**config.mk**
```make
export PLATFORM = ihp-sg13g2
export DESIGN_NAME = imem_loader
export DESIGN_NICKNAME = d
export VERILOG_FILES = /design/src/rtl/imem_loader_pkg.sv /design/src/rtl/imem_loader_sync_edge.sv /design/src/rtl/imem_loader.sv
export SDC_FILE = /design/constraint.sdc
export NUM_CORES = 1
export LEC_CHECK = 0
export BUFFER_PORTS_ARGS = -buffer_cell sg13g2_buf_2
export CAP_MARGIN = 10
export CORE_ASPECT_RATIO = 1.75
export CORE_MARGIN = 22
export CORE_UTILIZATION = 25
export DETAILED_ROUTE_END_ITERATION = 10
export SLEW_MARGIN = 20
export SYNTH_ARGS = -nofsm -noshare
export SYNTH_HDL_FRONTEND = slang
export SYNTH_SLANG_ARGS = --single-unit
```
**constraint.sdc**
```tcl
create_clock -name clk_int -period 1.1 [get_ports clk_int]
set_input_delay 0.165 -clock clk_int [delete_from_list [all_inputs] [get_ports clk_int]]
set_output_delay 0.165 -clock clk_int [all_outputs]
set_load 0.01 [all_outputs]
```
**src/rtl/imem_loader_pkg.sv**
```systemverilog
// Shared types and frame-length helpers for the PAT instruction-memory loader.
package imem_loader_pkg;

    typedef enum logic [1:0] {
        IDLE    = 2'd0,
        COLLECT = 2'd1,
        READY   = 2'd2,
        WRITE   = 2'd3
    } state_t;

    function automatic int ceil_div(input int num, input int den);
        return (num + den - 1) / den;
    endfunction

    // A full frame carries address and data; a burst frame carries data only.
    function automatic int full_beats(input int addr_w, input int data_w, input int port_w);
        return ceil_div(addr_w + data_w, port_w);
    endfunction

    function automatic int data_beats(input int data_w, input int port_w);
        return ceil_div(data_w, port_w);
    endfunction

    localparam int DEF_FULL_BEATS = full_beats(10, 40, 8);
    localparam int DEF_DATA_BEATS = data_beats(40, 8);

endpackage

```
**src/rtl/imem_loader_sync_edge.sv**
```systemverilog
// Multi-flop synchroniser for one asynchronous pad input with rising-edge detect.
module sync_edge #(
    parameter int SYNC_STAGES = 2
) (
    input  logic clk_int,
    input  logic reset_n,
    input  logic i_async,
    output logic o_rise
);

    logic [SYNC_STAGES-1:0] r_sync;
    logic                   r_prev;

    always_ff @(posedge clk_int or negedge reset_n) begin
        if (!reset_n) begin
            r_sync <= '0;
            r_prev <= 1'b0;
        end else begin
            r_sync <= {r_sync[SYNC_STAGES-2:0], i_async};
            r_prev <= r_sync[SYNC_STAGES-1];
        end
    end

    assign o_rise = r_sync[SYNC_STAGES-1] & ~r_prev;

endmodule

```
**src/rtl/imem_loader.sv**
```systemverilog
// Instruction-memory loader: assembles write frames from synchronised pad beats
// in MEMLOAD mode, with burst auto-increment, error flags and a beat checksum.
module imem_loader
    import imem_loader_pkg::*;
#(
    parameter int PORT_W      = 8,
    parameter int ADDR_W      = 10,
    parameter int DATA_W      = 40,
    parameter int SYNC_STAGES = 2
) (
    input  logic              clk_int,
    input  logic              reset_n,
    input  logic              load_en,
    input  logic [PORT_W-1:0] port_in,
    input  logic              strobe_in,
    input  logic              write_in,
    input  logic              auto_inc,
    output logic [ADDR_W-1:0] imem_write_adr,
    output logic [DATA_W-1:0] imem_in,
    output logic              imem_write,
    output logic              frame_ready,
    output logic              err_overrun,
    output logic              err_short,
    output logic [PORT_W-1:0] checksum
);

    localparam int FULL_BEATS = full_beats(ADDR_W, DATA_W, PORT_W);
    localparam int DATA_BEATS = data_beats(DATA_W, PORT_W);
    localparam int FRAME_W    = ADDR_W + DATA_W;
    localparam int CNT_W      = $clog2(FULL_BEATS + 1);

    logic [PORT_W-1:0]  r_port_sync [SYNC_STAGES];
    logic [PORT_W-1:0]  w_port_beat;
    logic               w_strobe_rise;
    logic               w_write_rise;

    state_t             r_state;
    state_t             w_state_next;

    // Only the bits that can reach the address and data fields are kept.
    logic [FRAME_W-1:0] r_shifter;
    logic [FRAME_W-1:0] w_shift_next;
    logic [CNT_W-1:0]   r_beat_cnt;
    logic [CNT_W-1:0]   w_cnt_base;
    logic [CNT_W-1:0]   w_frame_len;
    logic               r_data_only;
    logic               r_addr_valid;
    logic               w_addr_valid_eff;
    logic               w_data_only;
    logic               w_frame_done;

    logic               w_accept;
    logic               w_commit;
    logic               w_set_overrun;
    logic               w_set_short;

    logic [ADDR_W-1:0]  r_imem_adr;
    logic [DATA_W-1:0]  r_imem_data;
    logic               r_imem_write;
    logic               r_err_overrun;
    logic               r_err_short;
    logic [PORT_W-1:0]  r_checksum;

    sync_edge #(.SYNC_STAGES(SYNC_STAGES)) u_strobe_sync (
        .clk_int (clk_int),
        .reset_n (reset_n),
        .i_async (strobe_in),
        .o_rise  (w_strobe_rise)
    );

    sync_edge #(.SYNC_STAGES(SYNC_STAGES)) u_write_sync (
        .clk_int (clk_int),
        .reset_n (reset_n),
        .i_async (write_in),
        .o_rise  (w_write_rise)
    );

    always_ff @(posedge clk_int or negedge reset_n) begin
        if (!reset_n) begin
            for (int i = 0; i < SYNC_STAGES; i++) begin
                r_port_sync[i] <= '0;
            end
        end else begin
            r_port_sync[0] <= port_in;
            for (int i = 1; i < SYNC_STAGES; i++) begin
                r_port_sync[i] <= r_port_sync[i-1];
            end
        end
    end

    assign w_port_beat  = r_port_sync[SYNC_STAGES-1];
    assign w_shift_next = FRAME_W'({r_shifter, w_port_beat});

    // A beat accepted alongside a commit opens the next frame, which already sees the new address.
    assign w_cnt_base       = (r_state == READY) ? '0 : r_beat_cnt;
    assign w_addr_valid_eff = r_addr_valid | (r_state == READY);
    assign w_data_only      = (w_cnt_base == '0) ? (auto_inc & w_addr_valid_eff) : r_data_only;
    assign w_frame_len      = w_data_only ? CNT_W'(DATA_BEATS) : CNT_W'(FULL_BEATS);
    assign w_frame_done     = ((w_cnt_base + CNT_W'(1)) == w_frame_len);

    always_ff @(posedge clk_int or negedge reset_n) begin
        if (!reset_n) begin
            r_state <= IDLE;
        end else begin
            r_state <= w_state_next;
        end
    end

    always_comb begin
        w_state_next  = r_state;
        w_accept      = 1'b0;
        w_commit      = 1'b0;
        w_set_overrun = 1'b0;
        w_set_short   = 1'b0;
        if (!load_en) begin
            w_state_next = IDLE;
        end else begin
            unique case (r_state)
                IDLE: begin
                    w_state_next = COLLECT;
                end
                COLLECT: begin
                    if (w_write_rise) begin
                        w_set_short = 1'b1;
                    end
                    if (w_strobe_rise) begin
                        w_accept = 1'b1;
                        if (w_frame_done) begin
                            w_state_next = READY;
                        end
                    end
                end
                READY: begin
                    if (w_write_rise) begin
                        w_commit     = 1'b1;
                        w_accept     = w_strobe_rise;
                        w_state_next = WRITE;
                    end else if (w_strobe_rise) begin
                        w_set_overrun = 1'b1;
                    end
                end
                WRITE: begin
                    w_state_next = COLLECT;
                    if (w_strobe_rise) begin
                        w_accept = 1'b1;
                        if (w_frame_done) begin
                            w_state_next = READY;
                        end
                    end
                end
                default: begin
                    w_state_next = IDLE;
                end
            endcase
        end
    end

    // Leaving MEMLOAD mode discards the session but keeps the last written address and data.
    always_ff @(posedge clk_int or negedge reset_n) begin
        if (!reset_n) begin
            r_shifter     <= '0;
            r_beat_cnt    <= '0;
            r_data_only   <= 1'b0;
            r_addr_valid  <= 1'b0;
            r_imem_adr    <= '0;
            r_imem_data   <= '0;
            r_imem_write  <= 1'b0;
            r_err_overrun <= 1'b0;
            r_err_short   <= 1'b0;
            r_checksum    <= '0;
        end else if (!load_en || r_state == IDLE) begin
            r_beat_cnt    <= '0;
            r_data_only   <= 1'b0;
            r_addr_valid  <= 1'b0;
            r_imem_write  <= 1'b0;
            r_err_overrun <= 1'b0;
            r_err_short   <= 1'b0;
            r_checksum    <= '0;
        end else begin
            r_imem_write <= (r_state == WRITE);
            if (w_set_overrun) begin
                r_err_overrun <= 1'b1;
            end
            if (w_set_short) begin
                r_err_short <= 1'b1;
            end
            if (w_commit) begin
                r_imem_data  <= r_shifter[DATA_W-1:0];
                r_imem_adr   <= r_data_only ? (r_imem_adr + 1'b1) : r_shifter[FRAME_W-1:DATA_W];
                r_addr_valid <= 1'b1;
                r_beat_cnt   <= '0;
            end
            if (w_accept) begin
                r_shifter   <= w_shift_next;
                r_checksum  <= r_checksum ^ w_port_beat;
                r_beat_cnt  <= w_cnt_base + CNT_W'(1);
                r_data_only <= w_data_only;
            end
        end
    end

    assign imem_write_adr = r_imem_adr;
    assign imem_in        = r_imem_data;
    assign imem_write     = r_imem_write;
    assign frame_ready    = (r_state == READY);
    assign err_overrun    = r_err_overrun;
    assign err_short      = r_err_short;
    assign checksum       = r_checksum;

endmodule

```
==> run summary, run 1 <==
- 0.901 — Relative slew margins
- dfrbpq_1, mux2_1, o21ai_1, buf_8, nand2_1 — dominant cells by area after synthesis
- 17 — maximum number of pins on one net before global-route repair
- 0 — post-CTS setup repair buffer count
- 0 — Setup-failing EPs final
- 3 — maximum clock path buffer count
- 10100 um2 — Synth Cell Area
- false — unrepaired setup endpoints after global routing
- buf_8 — Clock Tree Root
- 27600 um — first-pass GRT wire length
- 0.38 ns — clock network latency to the later pin of the worst-skew pair
- 0 ns — Setup TNS Final
- 0.249 ns — Worst Max-Slew Pin Slew
- 0.03 ns — post-CTS clock slew at the launch and capture registers of the worst setup and hold paths
- 4 — iteration count of the initial detailed-routing pass
- 76 — Boundary Pins
- 1150 nW/um2 — Power Density
- 0.0411 — GRT Total Usage
- 3819 — number of global-route vias before repair
- 35 — count of unique library cells instantiated by Yosys
- 5 — number of levels in the clock H-tree
- 0.933 — share of the cycle needed by the critical path after routing
- register — Worst Setup End Kind
- 29.9 um — wire per inst
- 140 — number of storage elements in the synthesis netlist
- 540 — placed insts
- 310 um — vertical die dimension
- done — CTS tree
- dfrbpq_1 — commonest register cell after synthesis
- 9640 uV — peak ir drop on the vdd network
- 75 — count of buffers inserted at the top-level ports
- reg2reg — kind of critical path
- in2reg — path category of the worst min-delay check
- 196 um — Die Span X
- 40100 um2 — Core ar.
- 70 — row cnt
- 0.506 — gp weighted congestion
- max-fanout violations — violations in the final reports
- 0.278 — fraction of layout instances using a drive strength above 1
- 18300 um — wire length after detailed routing
- 0 — antenna-violating nets left
- 414 — net count after synthesis
- 400 — number of instances in the synthesized netlist
- 1800 nW — LEAKAGE
- 0.326 — utilization of the core after routing
- 615 — total number of nets in the final design
- 611 — final cell count without fillers
- 25.2 um2 — synthesized area per cell
- 1.32 ns — required time reported for the critical path endpoint
- 1.03 ns — final critical delay including setup and external delays
- 0 — max-slew violation count
- 1.25 ns — Arrival @ worst endpoint
- 0 — Antenna Cells
- 13800 um — detailed placement HPWL
- 140 — Clock Sink Count
- 5.84 — vias per std cell
- 974 MHz — peak clock frequency supported by timing
- 0 — number of antenna violations at the first check in global routing
- dfrbpq_1 — most common cell after layout, fill and taps aside
- 1 — total number of yosys warnings
- 2538 — filler cell count
- 0.0737 ns — least setup slack across all paths after layout
- 0 — total gr overflow
- 1 — max-fanout violation count
- 6 — biggest fanout along the worst timing path
- 0 — final hold violations
- 60700 um2 — floorplan die area
- 0.252 — effective utilization at floorplan
- 0.679 — Seq/Total Area, Yosys
- 0.0274 ns — clock skew
- dfrbpq_1, buf_2, mux2_1 — most used cells in the layout excluding fill and tap cells
- register — Startpoint Class
- 49 — total clock buffers created by CTS
- 0.679 — area fraction of the dominant cell type after synthesis
- 0 — maxcap violations
- 0.0311 ns — Post-Place Worst Slack
- 3568 — DR vias
- 0 — tapcell count
- 29.4% — synthesis-to-layout area growth
- 130 — Iteration-0 DRC Markers
- 0.0881 ns — worst-case hold slack
- finished with violations — result of the run
- dfrbpq_1 — area leader, netlist
- 0 — count of unresolved DRC violations after routing
==> cell families after synthesis <==
logic type,count (synthesis),share of synthesized area
AO/OA/AOI/OAI,62,0.0587
XOR/XNOR,11,0.0158
buffers and inverters,33,0.0406
flip-flops,140,0.679
multiplexers,76,0.137
AND/OR/NAND/NOR,78,0.0690
==> timing repair <==
item,CTS,global route
hold endpoints to repair,10,0
gates resized for setup,0,4
hold buffers,10,0
setup endpoints to repair,0,6
==> synth_stat cells (all sizes together) (6+ instances only) <==
library cell and instances:
a21oi 16, a22oi 6, buf 16, dfrbpq 140, inv 17, mux2 76, nand2 27, nand3 6
nor2 16, nor3 6, o21ai 37, xor2 9
==> through the flow <==
step	instance area [um2]	total power, mW
final	13100	15.0
after global routing	13100	15.5
after CTS	13100	15.1
after detailed placement	11300	8.92
after global placement	11300	8.90
after floorplan	10100	8.52
==> flip-flops by register name, indices dropped and copies added (netlist names) <==
| register | cells |
|---|---|
| r_shifter | 50 |
| imem_in | 40 |
| imem_write_adr | 10 |
| checksum | 8 |
| r_port_sync | 8 |
| w_port_beat | 8 |
| r_beat_cnt | 3 |
| r_state | 2 |
| u_strobe_sync.r_sync | 2 |
| u_write_sync.r_sync | 2 |
| err_overrun | 1 |
| err_short | 1 |
| imem_write | 1 |
| r_addr_valid | 1 |
| r_data_only | 1 |
| u_strobe_sync.r_prev | 1 |
| u_write_sync.r_prev | 1 |
==> power by group <==
group | internal [mW] | switching (mW) | total, mW
Combinational | 0.404 | 0.223 | 0.627
Clock | 4.34 | 1.79 | 6.13
Sequential | 7.84 | 0.384 | 8.23
Total | 12.6 | 2.40 | 15.0
==> layout make-up <==
class,count,area [um2],area share
clock buffer,49,1500,0.115
clock inverter,12,65.3,0.00500
inverter,17,98.0,0.00750
multi-input combinational,227,2840,0.217
sequential,140,6860,0.525
timing repair buffer,166,1700,0.130
==> worst max-delay path, stage by stage (launching register included) <==
cell and delay (ns):
dfrbpq_1 0.17, nand2b_2 0.12, inv_4 0.05, and3_2 0.18, buf_4 0.13, nand4_1 0.11
nand2b_1 0.06, a21oi_1 0.08
==> per-layer routing <==
metal	share of wire	vias up	track usage	routed length, um
Metal4	0.010	3	0	185
Metal3	0.45	38	0.0656	8140
Metal5	0.0026	-	0	48
Metal1	-	1931	-	-
Metal2	0.54	1596	0.103	9900
==> worst paths after layout <==
| check | from | cells after the start | to | slack [ns] |
|---|---|---|---|---|
| worst max register to register | r_state[0] | 7 | imem_write_adr[9] | 0.07 |
| worst max-delay path | r_state[0] | 7 | imem_write_adr[9] | 0.07 |
| min in group asynchronous | reset_n | 2 | r_port_sync[14] | 0.14 |
| worst min-delay path | auto_inc | 4 | r_data_only | 0.09 |
| worst min register to register | u_write_sync.r_sync[0] | 0 | u_write_sync.r_sync[1] | 0.19 |
| max in group asynchronous | reset_n | 5 | r_shifter[20] | 0.54 |
Note: power is estimated with default switching activity, not from simulation.
==> run 2: changes to the inputs <==
BUFFER_PORTS_ARGS = default   (was -buffer_cell sg13g2_buf_2)
DONT_BUFFER_PORTS = 1   (was default)
PLACE_DENSITY = 0.52   (was default)
==> run summary, run 2 (synthesis results as in run 1) <==
- 1200 nW/um2 — Power Density, +4.7%
- in2async — path category of the worst min-delay check
- 0 — maxcap violations, unchanged
- nand3b_1, buf_1, a21oi_2, buf_8, buf_16, buf_2, buf_8, mux2_1 — Cell Chain, Critical Path
- 0.0200 ns — clock skew, -0.00738 ns
- 0.035 — logic gate share of total power, -0.007
- 906 MHz — peak clock frequency supported by timing, -7.1%
- 49 — total clock buffers created by CTS, unchanged
- 2547 — filler cell count, +0.35%
- 5 — number of levels in the clock H-tree, unchanged
- 40100 um2 — Core ar., unchanged
- 3 — maximum clock path buffer count, unchanged
- 10200 um — wire length the detailed router placed on Metal2, +3.0%
- reg2reg — kind of critical path
- 0 — total gr overflow, unchanged
- 2 — Setup-failing EPs final, +2
- 0.252 — effective utilization at floorplan, unchanged
- 522 — final cell count without fillers, -15%
- 5 — Bufs and invs on worst path, +3
- 76 — Boundary Pins, unchanged
- 0.182 — fraction of layout instances using a drive strength above 1, -0.0962
- 8 — biggest fanout along the worst timing path, +2
- 526 — total number of nets in the final design, -14%
- true — unrepaired setup endpoints after global routing
- 50 — flip-flop count of the largest register, all copies and words added, unchanged
- 14700 uV — peak ir drop on the vdd network, +53%
- 0.508 — gp weighted congestion, +0.32%
- 12.6 mW — cell internal power dissipation, -0.24%
- -0.00430 ns — least setup slack across all paths after layout, -0.0780 ns
- negative hold slack, max-fanout violations, negative setup slack — violations in the final reports
- 0 — number of antenna violations at the first check in global routing, unchanged
- done — CTS tree
- 70 — row cnt, unchanged
- finished with violations — result of the run
- dfrbpq_1, mux2_1, buf_8 — most used cells in the layout excluding fill and tap cells
- 0 — max-slew violation count, unchanged
- 196 um — Die Span X, unchanged
- buffers and inverters — family of cells with the greatest summed delay on the critical path
- 0.19 ns — max incr delay on CP, about the same
- 2.36 mW — switching power, -1.5%
- 0 — tapcell count, unchanged
- dfrbpq_1 — most common cell after layout, fill and taps aside
- buf_8 — Most Frequent Cell on Critical Path
- 141 — maximum number of pins on one net before global-route repair, +124
- 1.35 ns — Arrival @ worst endpoint, +0.10 ns
- 27900 um — first-pass GRT wire length, +1.2%
- buf_8 — Clock Tree Root
- 0.158 — switching share of power, -0.00176
- 3360 — DR vias, -5.8%
- 310 um — vertical die dimension, unchanged
- 0.412 — relative contribution of the clock network to total power, +0.003
- 6.44 — vias per std cell, +10%
- 142 — Iteration-0 DRC Markers, +9.2%
- 140 — Clock Sink Count, unchanged
- 8050 um — Metal3 WL post-DR, -1.1%
- 0 — Antenna Cells, unchanged
- 0.37 ns — clock network latency to the later pin of the worst-skew pair, about the same
- 0.553 — portion of total power attributed to sequential cells, +0.004
- 18600 um — wire length after detailed routing, +2.0%
- r_shifter — Biggest register
- dfrbpq_2 — critical path's slowest cell
- 1.10 ns — final critical delay including setup and external delays, +0.0780 ns
- 0 — count of buffers inserted at the top-level ports, -100%
- 0.03 ns — post-CTS clock slew at the launch and capture registers of the worst setup and hold paths, about the same
- 0 — count of unresolved DRC violations after routing, unchanged
- 4 — iteration count of the initial detailed-routing pass, unchanged
- 3657 — number of global-route vias before repair, -4.2%
- 1.35 ns — required time reported for the critical path endpoint, +0.03 ns
- 14.9 mW — post-layout total power, -0.45%
- 0 — antenna-violating nets left, unchanged
- 60700 um2 — floorplan die area, unchanged
- 1830 nW — LEAKAGE, +2.1%
- 1.00 — share of the cycle needed by the critical path after routing, +0.0709
- 35.7 um — wire per inst, +19%
- 23.0% — synthesis-to-layout area growth
- 0.882 — Relative slew margins, -0.0190
- 378 um — routed wire length on Metal4, +100%
- register — Startpoint Class
- 131 — final hold violations, +131
- -0.00485 ns — Setup TNS Final, -0.00485 ns
- 431 — placed insts, -20%
- 0.297 ns — Worst Max-Slew Pin Slew, +0.0477 ns
- 1 — max-fanout violation count, unchanged
- register — Worst Setup End Kind
- 13000 um — detailed placement HPWL, -6.1%
- -0.0706 ns — worst-case hold slack, -0.159 ns
- 0.0420 — GRT Total Usage, +0.000907
## run 2: stage by stage
step	cell area (um2)	utilization	worst slack, ns
after floorplan	10100	-	0.0955
after global placement	10300	0.257	-0.00986
after detailed placement	10300	0.258	-0.187
after CTS	12200	0.305	0.000469
after global routing	12400	0.309	-0.0640
final	12400	0.309	-0.00430
## run 2: what timing repair did
| item | CTS | global route |
|---|---|---|
| hold endpoints to repair | 15 | 0 |
| pin swaps | 2 | 9 |
| endpoints found under the setup margin | 17 | 28 |
| hold buffers | 12 | 0 |
| resized for setup | 7 | 23 |
| setup buffers | 11 | 9 |
## run 2: cell type report
class | count | area (um2) | share of cell area
clock inverter | 12 | 65.3 | 0.00526
multi-input combinational | 227 | 2860 | 0.230
sequential | 140 | 6870 | 0.553
clock buffer | 49 | 1500 | 0.121
timing repair buffer | 77 | 1020 | 0.0824
inverter | 17 | 98.0 | 0.00789
## run 2: final timing paths
path	startpoint	end	slack (ns)	cells past startpoint
max reg2reg	u_strobe_sync.r_sync[1]	r_shifter[38]	-0.004	8
min in group clk_int	load_en	r_data_only	0.01	2
max	u_strobe_sync.r_sync[1]	r_shifter[38]	-0.004	8
min	reset_n	imem_in[27]	-0.07	0
max in group asynchronous	reset_n	r_shifter[1]	1.06	0
min reg2reg	r_port_sync[9]	w_port_beat[1]	0.18	0
## run 2: layer usage
metal | up-vias | GRT usage | share of wire
Metal5 | - | 0 | 0.00048
Metal4 | 2 | 0.000145 | 0.020
Metal3 | 92 | 0.0650 | 0.43
Metal2 | 1519 | 0.107 | 0.55
Metal1 | 1747 | - | -
## run 2: power by group through the flow
stage / combinational [mW] / sequential, mW / clock, mW
after floorplan: 0.413 / 8.11 / 0
after global placement: 0.462 / 8.31 / 0
after detailed placement: 0.473 / 8.32 / 0
after CTS: 0.507 / 8.28 / 6.25
after global routing: 0.568 / 8.35 / 6.49
final: 0.515 / 8.26 / 6.15
==> run 3: changes to the inputs <==
CORE_MARGIN = default   (was 22)
SKIP_CTS_REPAIR_TIMING = 1   (was default)
==> run summary, run 3 (synthesis results as in run 1) <==
- 1.33 ns — Arrival @ worst endpoint, -0.02 ns
- 9830 um — wire length the detailed router placed on Metal2, -3.6%
- 517 — total number of nets in the final design, -1.7%
- 0 — count of unresolved DRC violations after routing, unchanged
- 91 — final hold violations, -31%
- 0.177 — fraction of layout instances using a drive strength above 1, -0.00460
- 7920 um — Metal3 WL post-DR, -1.6%
- -0.0292 ns — Post-Place Worst Slack, +0.158 ns
- 6 — biggest fanout along the worst timing path, -2
- 0 — maxcap violations, unchanged
- 0 — max-slew violation count, unchanged
- 187 um — Die Span X, -4.6%
- imem_write_adr[2] — worst r2r dst
- 0.00600 ns — clock skew, -0.0140 ns
- 76 — Boundary Pins, unchanged
- 193 — Iteration-0 DRC Markers, +36%
- true — unrepaired setup endpoints after global routing
- 1.10 ns — final critical delay including setup and external delays, -0.00721 ns
- dfrbpq_1 — critical path's slowest cell
- 0.997 — share of the cycle needed by the critical path after routing, -0.00655
- 3 — max-fanout violation count, +2
- 0 — tapcell count, unchanged
- 0.886 — Relative slew margins, +0.00410
- 1800 nW — LEAKAGE, -2.0%
- 0.37 ns — clock network latency to the later pin of the worst-skew pair, about the same
- r_state[0] — Critical R2R Launch
- 1.33 ns — required time reported for the critical path endpoint, -0.02 ns
- 0.0427 — GRT Total Usage, +0.000709
- 0 — Antenna Cells, unchanged
- done — CTS tree
- r_shifter — Biggest register
- 49 — total clock buffers created by CTS, unchanged
- 1210 nW/um2 — Power Density, +1.1%
- 34.9 um — wire per inst, -2.2%
- negative hold slack, max-fanout violations — violations in the final reports
- 69 — row cnt, -1.4%
- 0 — count of buffers inserted at the top-level ports, unchanged
- -0.0772 ns — worst-case hold slack, -0.00663 ns
- 0 — total gr overflow, unchanged
- 0.256 — effective utilization at floorplan, +0.00446
- 141 — maximum number of pins on one net before global-route repair, unchanged
- 0.00291 ns — least setup slack across all paths after layout, +0.00721 ns
- in2async — path category of the worst min-delay check
- 56200 um2 — floorplan die area, -7.4%
- 0.489 — gp weighted congestion, -3.6%
- 21.7% — synthesis-to-layout area growth
- nand2b_2, inv_4, nand3_1, buf_8, buf_1, nor2_2, a22oi_1, o21ai_1 — Cell Chain, Critical Path
- finished with violations — result of the run
- reg2reg — kind of critical path
- 0.003 ns — reg-to-reg setup timing slack, about the same
- 0.02 ns — post-CTS clock slew at the launch and capture registers of the worst setup and hold paths, about the same
- 6.32 — vias per std cell, -1.8%
- register — Worst Setup End Kind
- simple AND/OR/NAND/NOR gates — family of cells with the greatest summed delay on the critical path
- 12200 um — detailed placement HPWL, -5.9%
- buf_8 — Clock Tree Root
- 0.18 ns — max incr delay on CP, about the same
- register — Startpoint Class
- 301 um — vertical die dimension, -2.9%
- 3485 — number of global-route vias before repair, -4.7%
- 39400 um2 — Core ar., -1.7%
- 5 — number of levels in the clock H-tree, unchanged
- 10300 um2 — standard cell area after detailed placement, -0.46%
- 26000 um — first-pass GRT wire length, -7.0%
- 4 — iteration count of the initial detailed-routing pass, unchanged
- dfrbpq_1, mux2_1, buf_8 — most used cells in the layout excluding fill and tap cells
- 0 — number of antenna violations at the first check in global routing, unchanged
- 50 — flip-flop count of the largest register, all copies and words added, unchanged
- 169 um — routed wire length on Metal4, -55%
- 12300 um2 — fin area, -1.1%
- 3241 — DR vias, -3.5%
- 140 — Clock Sink Count, unchanged
- 0 — Setup-failing EPs final, -2
- 17900 um — wire length after detailed routing, -3.9%
- 3 — Bufs and invs on worst path, -2
- 0.287 ns — Worst Max-Slew Pin Slew, -0.0103 ns
- 912 MHz — peak clock frequency supported by timing, +0.66%
- 8 — worst reg2reg path depth, unchanged
- 25400 uV — peak ir drop on the vdd network, +72%
- dfrbpq_1 — most common cell after layout, fill and taps aside
- 0 — antenna-violating nets left, unchanged
- 3 — maximum clock path buffer count, unchanged
-- run 3: changes by cell type in the layout (fill, tap and decap cells not counted), moves of 2 or more --
cell / previous run / this run
nand2_2: 4 / 2
dfrbpq_2: 5 / 2
buf_16: 19 / 17
buf_1: 39 / 30
nand2_1: 23 / 25
dfrbpq_1: 135 / 138
-- run 3: metrics by stage --
stage	power [mW]	cells	util	setup TNS (ns)
2_1_floorplan	8.52	400	-	0
3_3_place_gp	8.78	428	0.261	0
3_5_place_dp	8.80	428	0.261	-0.0415
4_1_cts	15.0	489	0.301	-0.0654
5_1_grt	15.4	513	0.312	-0.302
6_report	14.9	513	0.312	0
-- run 3: cell type report --
class	count	area [um2]
sequential	140	6860
clock buffer	49	1500
inverter	17	98.0
fill	2477	27100
multi-input combinational	227	2870
clock inverter	12	65.3
timing repair buffer	68	893
-- run 3: how the worst max path moves through the flow --
stage | start | to | slack (ns) | cells after the start
after floorplan | r_state[0] | imem_in[10] | 0.1 | 6
after global placement | r_state[0] | imem_in[24] | 0.03 | 6
after detailed placement | r_state[0] | imem_write_adr[8] | -0.03 | 8
after CTS | r_state[0] | imem_write_adr[8] | -0.04 | 8
after global routing | r_state[0] | imem_write_adr[2] | -0.06 | 8
final | r_state[0] | imem_write_adr[2] | 0.003 | 8
-- run 3: power by group --
| group | switching (mW) | internal (mW) | total, mW |
|---|---|---|---|
| Sequential | 0.395 | 7.85 | 8.24 |
| Combinational | 0.154 | 0.370 | 0.524 |
| Clock | 1.82 | 4.34 | 6.16 |
| Total | 2.37 | 12.6 | 14.9 |
-- run 3: metal layers --
layer / part of all wire / GRT usage
Metal5: 0 / 0
Metal4: 0.0094 / 0
Metal3: 0.44 / 0.0670
Metal2: 0.55 / 0.107
